<file path="src/rtl/adder_share_arbiter.sv">
// One ripple-carry adder shared round-robin by N_REQ requesters; result SETTLE_CYC+1 cycles after grant.
// A result is held until rsp_ready and no grant is issued while busy. ADDER_ARB_GRANT_CNT_EN adds grant_cnt.

module ripple_carry #(
  parameter int ANCHO = 64
) (
  input  logic [ANCHO-1:0] a,
  input  logic [ANCHO-1:0] b,
  input  logic             cin,
  output logic [ANCHO:0]   s
);

  always_comb begin
    logic carry;
    carry = cin;
    s     = '0;
    for (int i = 0; i < ANCHO; i++) begin
      s[i]  = a[i] ^ b[i] ^ carry;
      carry = (a[i] & b[i]) | (carry & (a[i] ^ b[i]));
    end
    s[ANCHO] = carry;
  end

endmodule

module adder_share_arbiter #(
  parameter int ANCHO      = 64,
  parameter int N_REQ      = 4,
  parameter int SETTLE_CYC = 2
) (
  input  logic                       clk,
  input  logic                       rst,
  input  logic [N_REQ-1:0]           req_valid,
  input  logic [N_REQ*ANCHO-1:0]     req_a,
  input  logic [N_REQ*ANCHO-1:0]     req_b,
  output logic [N_REQ-1:0]           req_ready,
  output logic                       rsp_valid,
  input  logic                       rsp_ready,
  output logic [ANCHO:0]             rsp_sum,
  output logic [$clog2(N_REQ)-1:0]   rsp_id
`ifdef ADDER_ARB_GRANT_CNT_EN
  ,
  output logic [15:0]                grant_cnt
`endif
);

  localparam int IDW = $clog2(N_REQ);

  typedef enum logic [1:0] {IDLE, CALC, RESP} state_t;

  state_t           state_q, state_d;
  logic [IDW-1:0]   rr_ptr_q, rr_ptr_d;
  logic [3:0]       cnt_q, cnt_d;
  logic [ANCHO-1:0] op_a_q, op_a_d;
  logic [ANCHO-1:0] op_b_q, op_b_d;
  logic [IDW-1:0]   id_q, id_d;
  logic             rsp_valid_q, rsp_valid_d;
  logic [ANCHO:0]   rsp_sum_q, rsp_sum_d;
  logic [IDW-1:0]   rsp_id_q, rsp_id_d;
  logic             gap_q, gap_d;

  logic             gnt_found;
  logic [IDW-1:0]   gnt_idx;
  logic             grant;
  logic [ANCHO:0]   adder_s;

  function automatic logic [IDW-1:0] wrap_idx(input logic [IDW-1:0] base, input int off);
    int k;
    k = int'(base) + off;
    if (k >= N_REQ) k = k - N_REQ;
    return k[IDW-1:0];
  endfunction

  ripple_carry #(.ANCHO(ANCHO)) u_adder (
    .a   (op_a_q),
    .b   (op_b_q),
    .cin (1'b0),
    .s   (adder_s)
  );

  always_comb begin
    gnt_found = 1'b0;
    gnt_idx   = '0;
    for (int i = 0; i < N_REQ; i++) begin
      if (!gnt_found && req_valid[wrap_idx(rr_ptr_q, i)]) begin
        gnt_found = 1'b1;
        gnt_idx   = wrap_idx(rr_ptr_q, i);
      end
    end
  end

  // gap_q holds off the grant for the first IDLE cycle after a response retires
  assign grant = (state_q == IDLE) && !gap_q && gnt_found;

  always_ff @(posedge clk) begin
    if (rst) begin
      state_q     <= IDLE;
      rr_ptr_q    <= '0;
      cnt_q       <= '0;
      op_a_q      <= '0;
      op_b_q      <= '0;
      id_q        <= '0;
      rsp_valid_q <= 1'b0;
      rsp_sum_q   <= '0;
      rsp_id_q    <= '0;
      gap_q       <= 1'b0;
    end else begin
      state_q     <= state_d;
      rr_ptr_q    <= rr_ptr_d;
      cnt_q       <= cnt_d;
      op_a_q      <= op_a_d;
      op_b_q      <= op_b_d;
      id_q        <= id_d;
      rsp_valid_q <= rsp_valid_d;
      rsp_sum_q   <= rsp_sum_d;
      rsp_id_q    <= rsp_id_d;
      gap_q       <= gap_d;
    end
  end

  always_comb begin
    state_d     = state_q;
    rr_ptr_d    = rr_ptr_q;
    cnt_d       = cnt_q;
    op_a_d      = op_a_q;
    op_b_d      = op_b_q;
    id_d        = id_q;
    rsp_valid_d = rsp_valid_q;
    rsp_sum_d   = rsp_sum_q;
    rsp_id_d    = rsp_id_q;
    gap_d       = 1'b0;
    case (state_q)
      IDLE: begin
        if (grant) begin
          op_a_d   = req_a[gnt_idx*ANCHO +: ANCHO];
          op_b_d   = req_b[gnt_idx*ANCHO +: ANCHO];
          id_d     = gnt_idx;
          rr_ptr_d = wrap_idx(gnt_idx, 1);
          cnt_d    = 4'(SETTLE_CYC - 1);
          state_d  = CALC;
        end
      end
      CALC: begin
        if (cnt_q != 4'd0) begin
          cnt_d = cnt_q - 4'd1;
        end else begin
          rsp_sum_d   = adder_s;
          rsp_id_d    = id_q;
          rsp_valid_d = 1'b1;
          state_d     = RESP;
        end
      end
      RESP: begin
        if (rsp_ready) begin
          rsp_valid_d = 1'b0;
          gap_d       = 1'b1;
          state_d     = IDLE;
        end
      end
      default: state_d = IDLE;
    endcase
  end

  always_comb begin
    req_ready = '0;
    if (grant) req_ready[gnt_idx] = 1'b1;
  end

  assign rsp_valid = rsp_valid_q;
  assign rsp_sum   = rsp_sum_q;
  assign rsp_id    = rsp_id_q;

`ifdef ADDER_ARB_GRANT_CNT_EN
  logic [15:0] grant_cnt_q, grant_cnt_d;

  always_comb begin
    grant_cnt_d = grant_cnt_q;
    if (grant && grant_cnt_q != 16'hFFFF) grant_cnt_d = grant_cnt_q + 16'd1;
  end

  always_ff @(posedge clk) begin
    if (rst) grant_cnt_q <= '0;
    else     grant_cnt_q <= grant_cnt_d;
  end

  assign grant_cnt = grant_cnt_q;
`endif

endmodule

</file>
<file path="config.mk">
export PLATFORM = ihp-sg13g2
export DESIGN_NAME = adder_share_arbiter
export DESIGN_NICKNAME = d
export VERILOG_FILES = /design/src/rtl/adder_share_arbiter.sv
export SDC_FILE = /design/constraint.sdc
export NUM_CORES = 1
export LEC_CHECK = 0
export BUFFER_PORTS_ARGS = -buffer_cell sg13g2_buf_2
export CORE_MARGIN = 20
export CORE_UTILIZATION = 35
export CTS_BUF_LIST = sg13g2_buf_4
export DETAILED_ROUTE_END_ITERATION = 8
export GPL_ROUTABILITY_DRIVEN = 0
export PLACE_DENSITY = 0.58
export SLEW_MARGIN = 20
export SYNTH_ARGS = -nofsm -noshare
export SYNTH_HDL_FRONTEND = slang
export SYNTH_SLANG_ARGS = --single-unit
</file>
<file path="constraint.sdc">
create_clock -name clk -period 7.2 [get_ports clk]
set_input_delay 1.44 -clock clk [delete_from_list [all_inputs] [get_ports clk]]
set_output_delay 1.44 -clock clk [all_outputs]
set_load 0.05 [all_outputs]
</file>
Word-level counts from Yosys, hierarchy flattened --
Index checks and enable logic that the tools add are counted.
Word-level totals: flip-flop bits (word level) 207, bits of input ports 519, output and inout bits 72, word-level logic and storage cells 413
Cells by class: add/subtract/negate cells 10, magnitude comparators 11, eq/ne operators 6, shifts and indexed selects 2, multiplexer cells 35, bitwise gates (word level) 319, reduce and logical (&&, ||, !) cells 20
Operators with widths (count):
- 256-bit by 9-bit variable part select with 64-bit output | 2
- 1-bit bitwise AND | 127
- 1-bit XOR | 127
- 1-bit bitwise OR | 63
- 2-bit 2-to-1 mux | 12
- 2-bit by 3-bit less-than comparator with 1-bit output, second input constant | 5
- 3-bit greater-or-equal comparator, second input constant | 4
- 1-bit 2-to-1 mux | 12
- 4-bit 2-to-1 mux | 3
- 2-bit by 1-bit subtractor with 2-bit output, second input constant | 5
- 3-bit AND reduction | 3
- 1-bit binary-select mux with 2-bit select | 4
- 2-bit inequality test, second input constant | 4
- 4-bit one-hot mux with 2 select lines | 1
- 2-bit by 1-bit adder with 3-bit output, second input constant | 2
- 2-bit by 2-bit adder with 3-bit output, second input constant | 2
- 1-bit logical AND | 6
- 2-bit one-hot mux with 3 select lines | 1
- 1-bit zero test | 4
- 2-bit AND reduction | 2
- 2-bit nonzero test | 2
- 4-bit nonzero test | 1
- 4-bit by 1-bit subtractor with 4-bit output, second input constant | 1
- 2-bit by 3-bit greater-or-equal comparator with 1-bit output, second input constant | 1
- other kinds (8) | 9

Logic depth before layout (Yosys ltp) --
Gate-level depths: netlist of the first run.
depth in word-level cells 127, mapped depth 19, depth with buffers taken out 16

Hierarchy --
Synthesis of the first run repeated with hierarchy kept, for this count alone.
Second synthesis, totals: cell total of the unflattened synthesis 2509, area, all modules 33531.0 um^2
Modules (own cells, without submodules):
- adder_share_arbiter | times used 1, cells each 1832, area each 26760.5 um^2, seq. area each 10140.7 um^2
- ripple_carry | times used 1, cells each 677, area each 6770.5 um^2, seq. area each 0.0 um^2

Worst setup path after synthesis of the first run --
OpenSTA, ideal clock, no wires.
kind input port to output port, from input port req_valid[1], to output port req_ready[3], data arrival time 2.777 ns, data required time 5.760 ns, path slack 2.983 ns, stages on the path 9, path buffers 4, cell sequence buf_1 > inv_1 > a221oi_1 > a21o_1 > o21ai_1 > buf_1 > buf_1 > buf_1 > nor3_1
On the way: cells in the longest elaborated chain, start to end 17, elaborated cells on any way between the ends 29, those cells by class order compare: 2; mux: 19; reduce/logical: 8
RTL lines:
- start: declaration | line 33 | input logic [N_REQ-1:0] req_valid,
- 1-bit binary-select mux with 2-bit select | line 85 | if (!gnt_found && req_valid[wrap_idx(rr_ptr_q, i)]) begin
- 1-bit 2-to-1 mux (implied by the code) | line 85
- 1-bit 2-to-1 mux | line 85
- 1-bit zero test | line 85
- 1-bit logical AND | line 85
- 1-bit 2-to-1 mux | line 85
- 1-bit zero test | line 85
- 1-bit logical AND | line 85
- 1-bit 2-to-1 mux | line 85
- 1-bit zero test | line 85
- 1-bit logical AND | line 85
- 2-bit 2-to-1 mux | line 85
- 2-bit by 3-bit less-than comparator with 1-bit output (implied by the code) or 2-bit by 1-bit greater-or-equal comparator with 1-bit output (tied branches) | line 166 | if (grant) req_ready[gnt_idx] = 1'b1;
- 1-bit logical AND (implied by the code) | line 166
- 1-bit 2-to-1 mux (implied by the code) | line 166
- 1-bit demux with 2-bit select | line 166
- 4-bit 2-to-1 mux (*) | line 166
- end: declaration | line 36 | output logic [N_REQ-1:0] req_ready,
Mark *: on every way between the ends. The rest lies on a longest branch, timed or not. The select of a mux whose other input is x is not followed.

Final worst setup path of the first run --
from input port req_valid[1], to output port req_ready[2]
The elaborated chain is that of the path after synthesis.

==> results.md, run 1 <==
- Worst slew pin tran: 0.496 ns
- Largest net degree at the start of global routing: 9
- CP Max Fanout: 8
- Worst Setup SP: req_valid[1]
- Drt initial violations: around 550
- CP max stage delay: 0.26 ns
- First-pass GRT wire length: 108000 um
- DRC: 0
- Pins over their fanout limit: 0
- Initial core utilization: 0.358
- Die X: about 320 um
- Skew-Pair Late Insertion Delay: roughly 0.39 ns
- CP Data Required Time: 5.76 ns
- Power per standard cell area: ~110 nW/um2
- Vias in the first global route: about 15000
- Maximum root-to-sink buffer count: 3
- CP Cell Sequence: buf_2 -> inv_1 -> a221oi_1 -> a21o_1 -> o21ai_1 -> buf_1 -> nand2_1 -> nor2_1 -> buf_2
- Final worst path period share: 0.577
- Full die area: roughly 100000 um2
- Max Slew Vio Count: 0
- Max-Cap Viols: 0
- Crit path capture: req_ready[2]
- P_leak: about 2700 nW
- Final HPWL DP: approximately 62000 um
- Clk pin slew, worst setup/hold paths: about 0.040 ns
- Overflow after GRT: 0
- Total Nets Final: 3003
- Final Hold Viols: 0
- Crit path depth: 9
- Yosys top cell area share: 0.375
- Top cells by area, synth: dfrbpq_1, mux4_1, nand2_1
- Critical path endpoint category: primary output
- Fin util: 0.453
- Setup bufs post-CTS: 0
- Tapcell Cnt: 0
- Top Ports: 591
- CTS Buf Count: 49
- CTS tree: built
- Area Growth Syn to Fin: 26.5%
- Synth Register Bits: just over 200
- Core box area: around 76000 um2
- Largest area contributor in the netlist: dfrbpq_1
- Post-synthesis instance total: between 1500 and 2000
- Mean Syn Cell Area: roughly 16 um2
- Hold Crit Class: flip-flop to flip-flop
- Total number of vias: roughly 14000
- Metal3 WL: 33300 um
- Tmin final: approximately 4.2 ns
- Worst path slowest cell: buf_1
- Post-CTS Resized: 0
- Post-CTS Hold Buffers: 0
- RSZ-0062 raised after global routing: no
- Top FF cell, synth: dfrbpq_1
- FF-to-FF setup slack: between 3 and 4 ns
- Initial antenna violation count: 0
- Ys Warns: 1
- Startpoint Class: primary input
- VDD IR max: around 3000 uV
- Setup TNS: 0 ns
- Port Buf Inserts: between 500 and 600
- Cell mode on critical path: buf_2
- Max frequency: between 200 and 250 MHz
- FP Rows: 72
- Synth Cell Area: ~27000 um2
- Clk_skew: 0.0203 ns
- # diodes: 0
- FF-to-FF Start: op_a_q[4]$_SDFFE_PP0P_
- Wire per inst: approximately 29 um
- H-tree depth reported by CTS: 3
- Seq/Total Area, Yosys: 0.375
- DRT Pass-1 Iters: 4
- Slew margin rel.: 0.802
- Setup CP Type: primary input to primary output
- Clock root buffer: buf_4
- Clock Sinks: 207
- Wl on Metal2: around 39000 um
- Worst path bufs/invs: 4
- Share of cells above drive strength 1: 0.260
- Outcome: finished, final reports clean
- Reg-to-Reg End: rsp_sum[63]$_SDFFE_PP0P_
- Die height: between 300 and 400 um
- R2r worst-path depth: 16
- Routed Antenna Nets: 0
- Worst EP arrival: approximately 2.7 ns
- Overall Global Routing Usage: 0.0907
- Vias per cell: between 5 and 6
- Synth unique cells: 33
- Final setup viols: 0
- Top delay family on crit path: buffers and inverters
- Routed length on Metal4: roughly 530 um
- Final wirelength: between 70000 and 80000 um
==> Yosys cell counts (20+ instances only) <==
library cell  instances
a21o_1               21
a21oi_1             231
a22oi_1              20
buf_1               209
dfrbpq_1            207
inv_1                32
mux4_1              128
nand2_1             374
nor2_1              156
nor3_1               30
o21ai_1              54
or2_1                20
xnor2_1              92
xor2_1               33
==> cell families (layout without fill, tap and decap cells) <==
group | after synthesis | in the layout | synth area share
compound gates | 344 | 344 | 0.123
other cells | 1 | 207 | 0.000268
flops | 207 | 207 | 0.375
mux | 129 | 129 | 0.181
xor+xnor | 125 | 125 | 0.0671
buf+inv | 244 | 835 | 0.0636
simple gates | 660 | 660 | 0.190
==> cell type report <==
class                   count  area [um2]
clock buffers              49         711
clock inverters            25         151
repair buffers            729        6360
flip-flops and latches    207       10100
multi-input cells        1258       15200
fillers                  4652       41300
inverters                  32         174
tie cells                 207        1500
==> flip-flops by register name, summed over array words and instances (netlist names) <==
| register | cells |
|---|---|
| cnt_q | 4 |
| op_b_q | 64 |
| id_q | 2 |
| state_q | 2 |
| rsp_id | 2 |
| rsp_sum | 65 |
| rsp_valid | 1 |
| gap_q | 1 |
| rr_ptr_q | 2 |
| op_a_q | 64 |
==> layer usage <==
layer	vias to the layer above	GRT usage	part of all wire
Metal5	-	0	0
Metal3	106	0.153	0.46
Metal4	0	0	0.0072
Metal2	6203	0.215	0.53
Metal1	7492	-	-
==> layout by cell type, fill, tap and decap left out, types with 5 or more instances in the layout <==
cell type | synthesis | final
buf_2 | 3 | 590
o21ai_1 | 54 | 54
nor3_1 | 30 | 30
a21o_1 | 21 | 21
nand2_1 | 374 | 374
a21oi_1 | 231 | 231
nor4_1 | 7 | 7
nand2b_1 | 13 | 13
buf_1 | 209 | 139
nor2b_1 | 11 | 11
dfrbpq_1 | 207 | 207
inv_1 | 32 | 49
a221oi_1 | 16 | 16
nand3_1 | 11 | 11
buf_4 | 0 | 49
or3_1 | 5 | 5
or2_1 | 20 | 20
nor2_1 | 156 | 156
a22oi_1 | 20 | 20
inv_2 | 0 | 8
mux4_1 | 128 | 128
xor2_1 | 33 | 33
and2_1 | 18 | 18
tiehi | 1 | 207
xnor2_1 | 92 | 92
==> where the power goes <==
| group | internal, mW | switching [mW] | total, mW |
|---|---|---|---|
| clock | 0.263 | 0.304 | 0.569 |
| sequential | 1.81 | 0.143 | 1.96 |
| combinational | 0.686 | 0.692 | 1.38 |
| total | 2.76 | 1.14 | 3.90 |
==> worst reg2reg max path, stage by stage, from the launching register on <==
cell      delay (ns)
dfrbpq_1        0.24
xnor2_1         0.14
nor4_1          0.09
a221oi_1        0.27
o21ai_1         0.21
a221oi_1        0.38
o21ai_1         0.28
a221oi_1        0.31
a21o_2          0.15
nand4_1         0.25
a21oi_2         0.15
a221oi_1        0.08
nor4_2          0.23
o21ai_1         0.17
a221oi_1        0.27
or4_1           0.16
nand3_1         0.08
==> how the worst min path moves through the flow <==
stage	from	end	slack, ns	depth (start not counted)
2_1_floorplan	id_q[0]$_SDFFE_PP0P_	rsp_id[0]$_SDFFE_PP0P_	0.27	2
3_3_place_gp	rsp_sum[10]$_SDFFE_PP0P_	rsp_sum[10]$_SDFFE_PP0P_	0.28	2
3_5_place_dp	rsp_sum[54]$_SDFFE_PP0P_	rsp_sum[54]$_SDFFE_PP0P_	0.29	2
4_1_cts	rsp_sum[42]$_SDFFE_PP0P_	rsp_sum[42]$_SDFFE_PP0P_	0.30	2
5_1_grt	rsp_sum[39]$_SDFFE_PP0P_	rsp_sum[39]$_SDFFE_PP0P_	0.31	2
6_report	rsp_sum[45]$_SDFFE_PP0P_	rsp_sum[45]$_SDFFE_PP0P_	0.30	2
==> per-stage QoR <==
step / area (um2) / hold WS [ns] / std cells / total power, mW / worst slack [ns]
after floorplan: 28500 / 0.274 / 1916 / 3.00 / 2.98
after global placement: 33300 / 0.282 / 2433 / 3.34 / 2.90
after detailed placement: 33300 / 0.288 / 2433 / 3.36 / 2.84
after CTS: 34200 / 0.302 / 2507 / 3.93 / 3.00
after global routing: 34200 / 0.310 / 2507 / 4.12 / 2.89
final: 34200 / 0.297 / 2507 / 3.90 / 3.05
No activity file was read; power rests on OpenSTA's default activity.
==> inputs of run 2 (changes only) <==
Settings changed: ABC_AREA set to 1, PLACE_DENSITY 0.58 to 0.59.
Clock period 7.2 ns to 4.27 ns, I/O delays scaled along.
==> run 2 against run 1 <==
Effect of this change: die area is 12% lower; utilization increased by 4.8 points; the run now ends with negative setup slack unresolved; highest routed layer is now Metal5; sequential power rose by 110%.
==> results.md, run 2 <==
- Multi-input gate area: 12100 um2
- VDD IR max: around 7600 uV
- Vias per cell: 5.53
- P_int: 6.35 mW
- Fin util: 0.501
- CTS tree: built
- DRT Pass-1 Iters: 5
- # diodes: 0
- Seq/Total Area, Yosys: 0.436
- Max Slew Vio Count: 0
- Full die area: between 80000 and 90000 um2
- Total number of vias: 14500
- Core box area: approximately 65000 um2
- Critical path endpoint category: flip-flop
- Top cells by area, synth: dfrbpq_1, a21oi_1, o21ai_1
- Post-Place Cells: between 2000 and 2500
- Max-Cap Viols: 0
- Initial core utilization: 0.357
- Initial antenna violation count: 0
- P_leak: 2200 nW
- CTS Buf Count: 48
- Clk pin slew, worst setup/hold paths: approximately 0.050 ns
- Drt initial violations: roughly 630
- Hold Crit Class: flip-flop to flip-flop
- Overflow after GRT: 0
- Final HPWL DP: about 64000 um
- Worst EP arrival: 6.49 ns
- Overall Global Routing Usage: 0.108
- Synth Register Bits: roughly 210
- Hold Crit Start: cnt_q[3]$_SDFFE_PP0P_
- Synth Cell Area: ~23000 um2
- H-tree depth reported by CTS: 3
- Sw Share: 0.423
- Vias in the first global route: ~15000
- DRC: 0
- First-pass GRT wire length: around 110000 um
- FF-to-FF Start: op_a_q[1]$_SDFFE_PP0P_
- Yosys top cell area share: 0.436
- Largest net degree at the start of global routing: 9
- FP Rows: 67
- Startpoint Class: flip-flop
- Sw power: 4.66 mW
- Outcome: finished with violations
- Final cell count without fillers: around 2600
- Slack of the critical path: -1.95 ns
- CP max stage delay: 0.20 ns
- Final Hold Viols: 0
- Largest area contributor in the netlist: dfrbpq_1
- RSZ-0062 raised after global routing: yes
- Final wirelength: approximately 76000 um
- Top Ports: 591
- FF+latch area: 10100 um2
- Most common cell after layout, fill and taps aside: buf_2
- Setup CP Type: flip-flop to flip-flop
- Max frequency: approximately 160 MHz
- Slew margin rel.: 0.769
- Number of flip-flops in the largest register: between 60 and 70
- Clk_skew: a little over 0.02 ns
- Worst slew pin tran: slightly below 0.6 ns
- Skew-Pair Late Insertion Delay: about 0.4 ns
- Cell mode on critical path: nand2_2
- Most frequent cells in the layout: buf_2, buf_1, a21oi_1
- Die X: around 300 um
- Area Growth Syn to Fin: 40.5%
- Final worst path period share: 1.46
- Most common cell in the synthesized netlist: a21oi_1
- Pins over their fanout limit: 0
- Worst hold slack: around 0.28 ns
- Post-synthesis instance total: around 1500
- Worst Setup SP: op_a_q[1]$_SDFFE_PP0P_
- Total Power: roughly 11 mW
- Wire per inst: just under 30 um
- Clock Sinks: just over 200
- Tmin final: between 6 and 7 ns
- Final setup viols: 24
- Top FF cell, synth: dfrbpq_1
- Post-CTS Hold Buffers: 0
- CP Max Fanout: 3
- Synth unique cells: 24
- Fillers: 3958
- Port Buf Inserts: 590
- Routed Antenna Nets: 0
- Total Nets Final: 3111
- Power per standard cell area: 337 nW/um2
- Failing checks: negative setup slack
- Die height: slightly below 300 um
- Post-synth top cells: a21oi_1, dfrbpq_1, o21ai_1, a22oi_1, nand2_2
- Maximum root-to-sink buffer count: 3
- Clk pwr share: 0.087
- Tapcell Cnt: 0
- Power share of the combinational group: 0.548
- Setup TNS: -26.21 ns
- Mean Syn Cell Area: 15.3 um2
- Share of cells above drive strength 1: 0.303
- CP Data Required Time: roughly 4.5 ns
- Worst path slowest cell: dfrbpq_2
- Flop pwr share: 0.366
- Ys Warns: 1
- Clock root buffer: buf_4
==> run 2: cell count changes in the layout (fill, tap and decap cells not counted), sizes merged, moves of 47 or more <==
cell    previous run  this run
o21ai             54       204
and2              18        67
nand2            375       206
a22oi             20       132
nor2             156        20
mux4             128         0
nor2b             11        63
a221oi            16        63
buf              778       988
==> run 2: path summary, 6_finish.rpt <==
kind	to	slack, ns	cells past startpoint
max reg2reg	rsp_sum[64]$_SDFFE_PP0P_	-1.95	127
min reg2reg	cnt_q[3]$_SDFFE_PP0P_	0.28	2
max	rsp_sum[64]$_SDFFE_PP0P_	-1.95	127
min	cnt_q[3]$_SDFFE_PP0P_	0.28	2
==> run 2: area by class of cell <==
cell class | count | share of cell area
Clock inverter | 21 | 0.00411
Clock buffer | 49 | 0.0218
Multi-Input combinational cell | 1164 | 0.370
Tie cell | 207 | 0.0460
Sequential cell | 207 | 0.311
Timing Repair Buffer | 939 | 0.244
Inverter | 25 | 0.00417
==> run 2: kinds of logic after synthesis <==
kind of cell,Yosys count,share of synthesized area
compound gates,669,0.294
xor+xnor,126,0.0787
buf+inv,148,0.0446
flops,207,0.436
other cells,1,0.000312
simple gates,369,0.146
==> run 2: repair_timing <==
action	4_1_cts	5_1_grt
pin swaps	2	5
setup buffers	46	12
hold endpoints to repair	0	0
gates resized for setup	1	11
setup endpoints to repair	23	27
==> run 2: routing by layer <==
layer | GRT usage | vias to the layer above | wire length, um
Metal4 | 0.00226 | 4 | 2420
Metal5 | 0 | - | 10
Metal1 | - | 7562 | -
Metal2 | 0.255 | 6558 | 38100
Metal3 | 0.183 | 329 | 35500
==> run 2: power groups by stage <==
stage / combinational [mW] / sequential, mW / clock, mW
final: 6.03 / 4.03 / 0.955
after detailed placement: 5.96 / 4.06 / 0
after CTS: 6.03 / 4.03 / 0.971
after global placement: 5.90 / 4.04 / 0
after floorplan: 3.35 / 4.44 / 0
after global routing: 6.66 / 4.08 / 1.05
==> run 2: worst max-delay path: cells and delay by family, from the launching register on <==
family | cells | cell delay (ns)
buf+inv | 1 | 0.08
compound gates | 3 | 0.22
simple gates | 123 | 5.50
flops | 1 | 0.20
==> run 2: through the flow <==
| stage | cell area [um2] | setup slack (ns) |
|---|---|---|
| final | 32700 | -1.95 |
| after global routing | 32700 | -2.58 |
| after CTS | 32600 | -1.93 |
| after detailed placement | 31400 | -1.93 |
| after global placement | 31400 | -1.83 |
| after floorplan | 24700 | -1.84 |
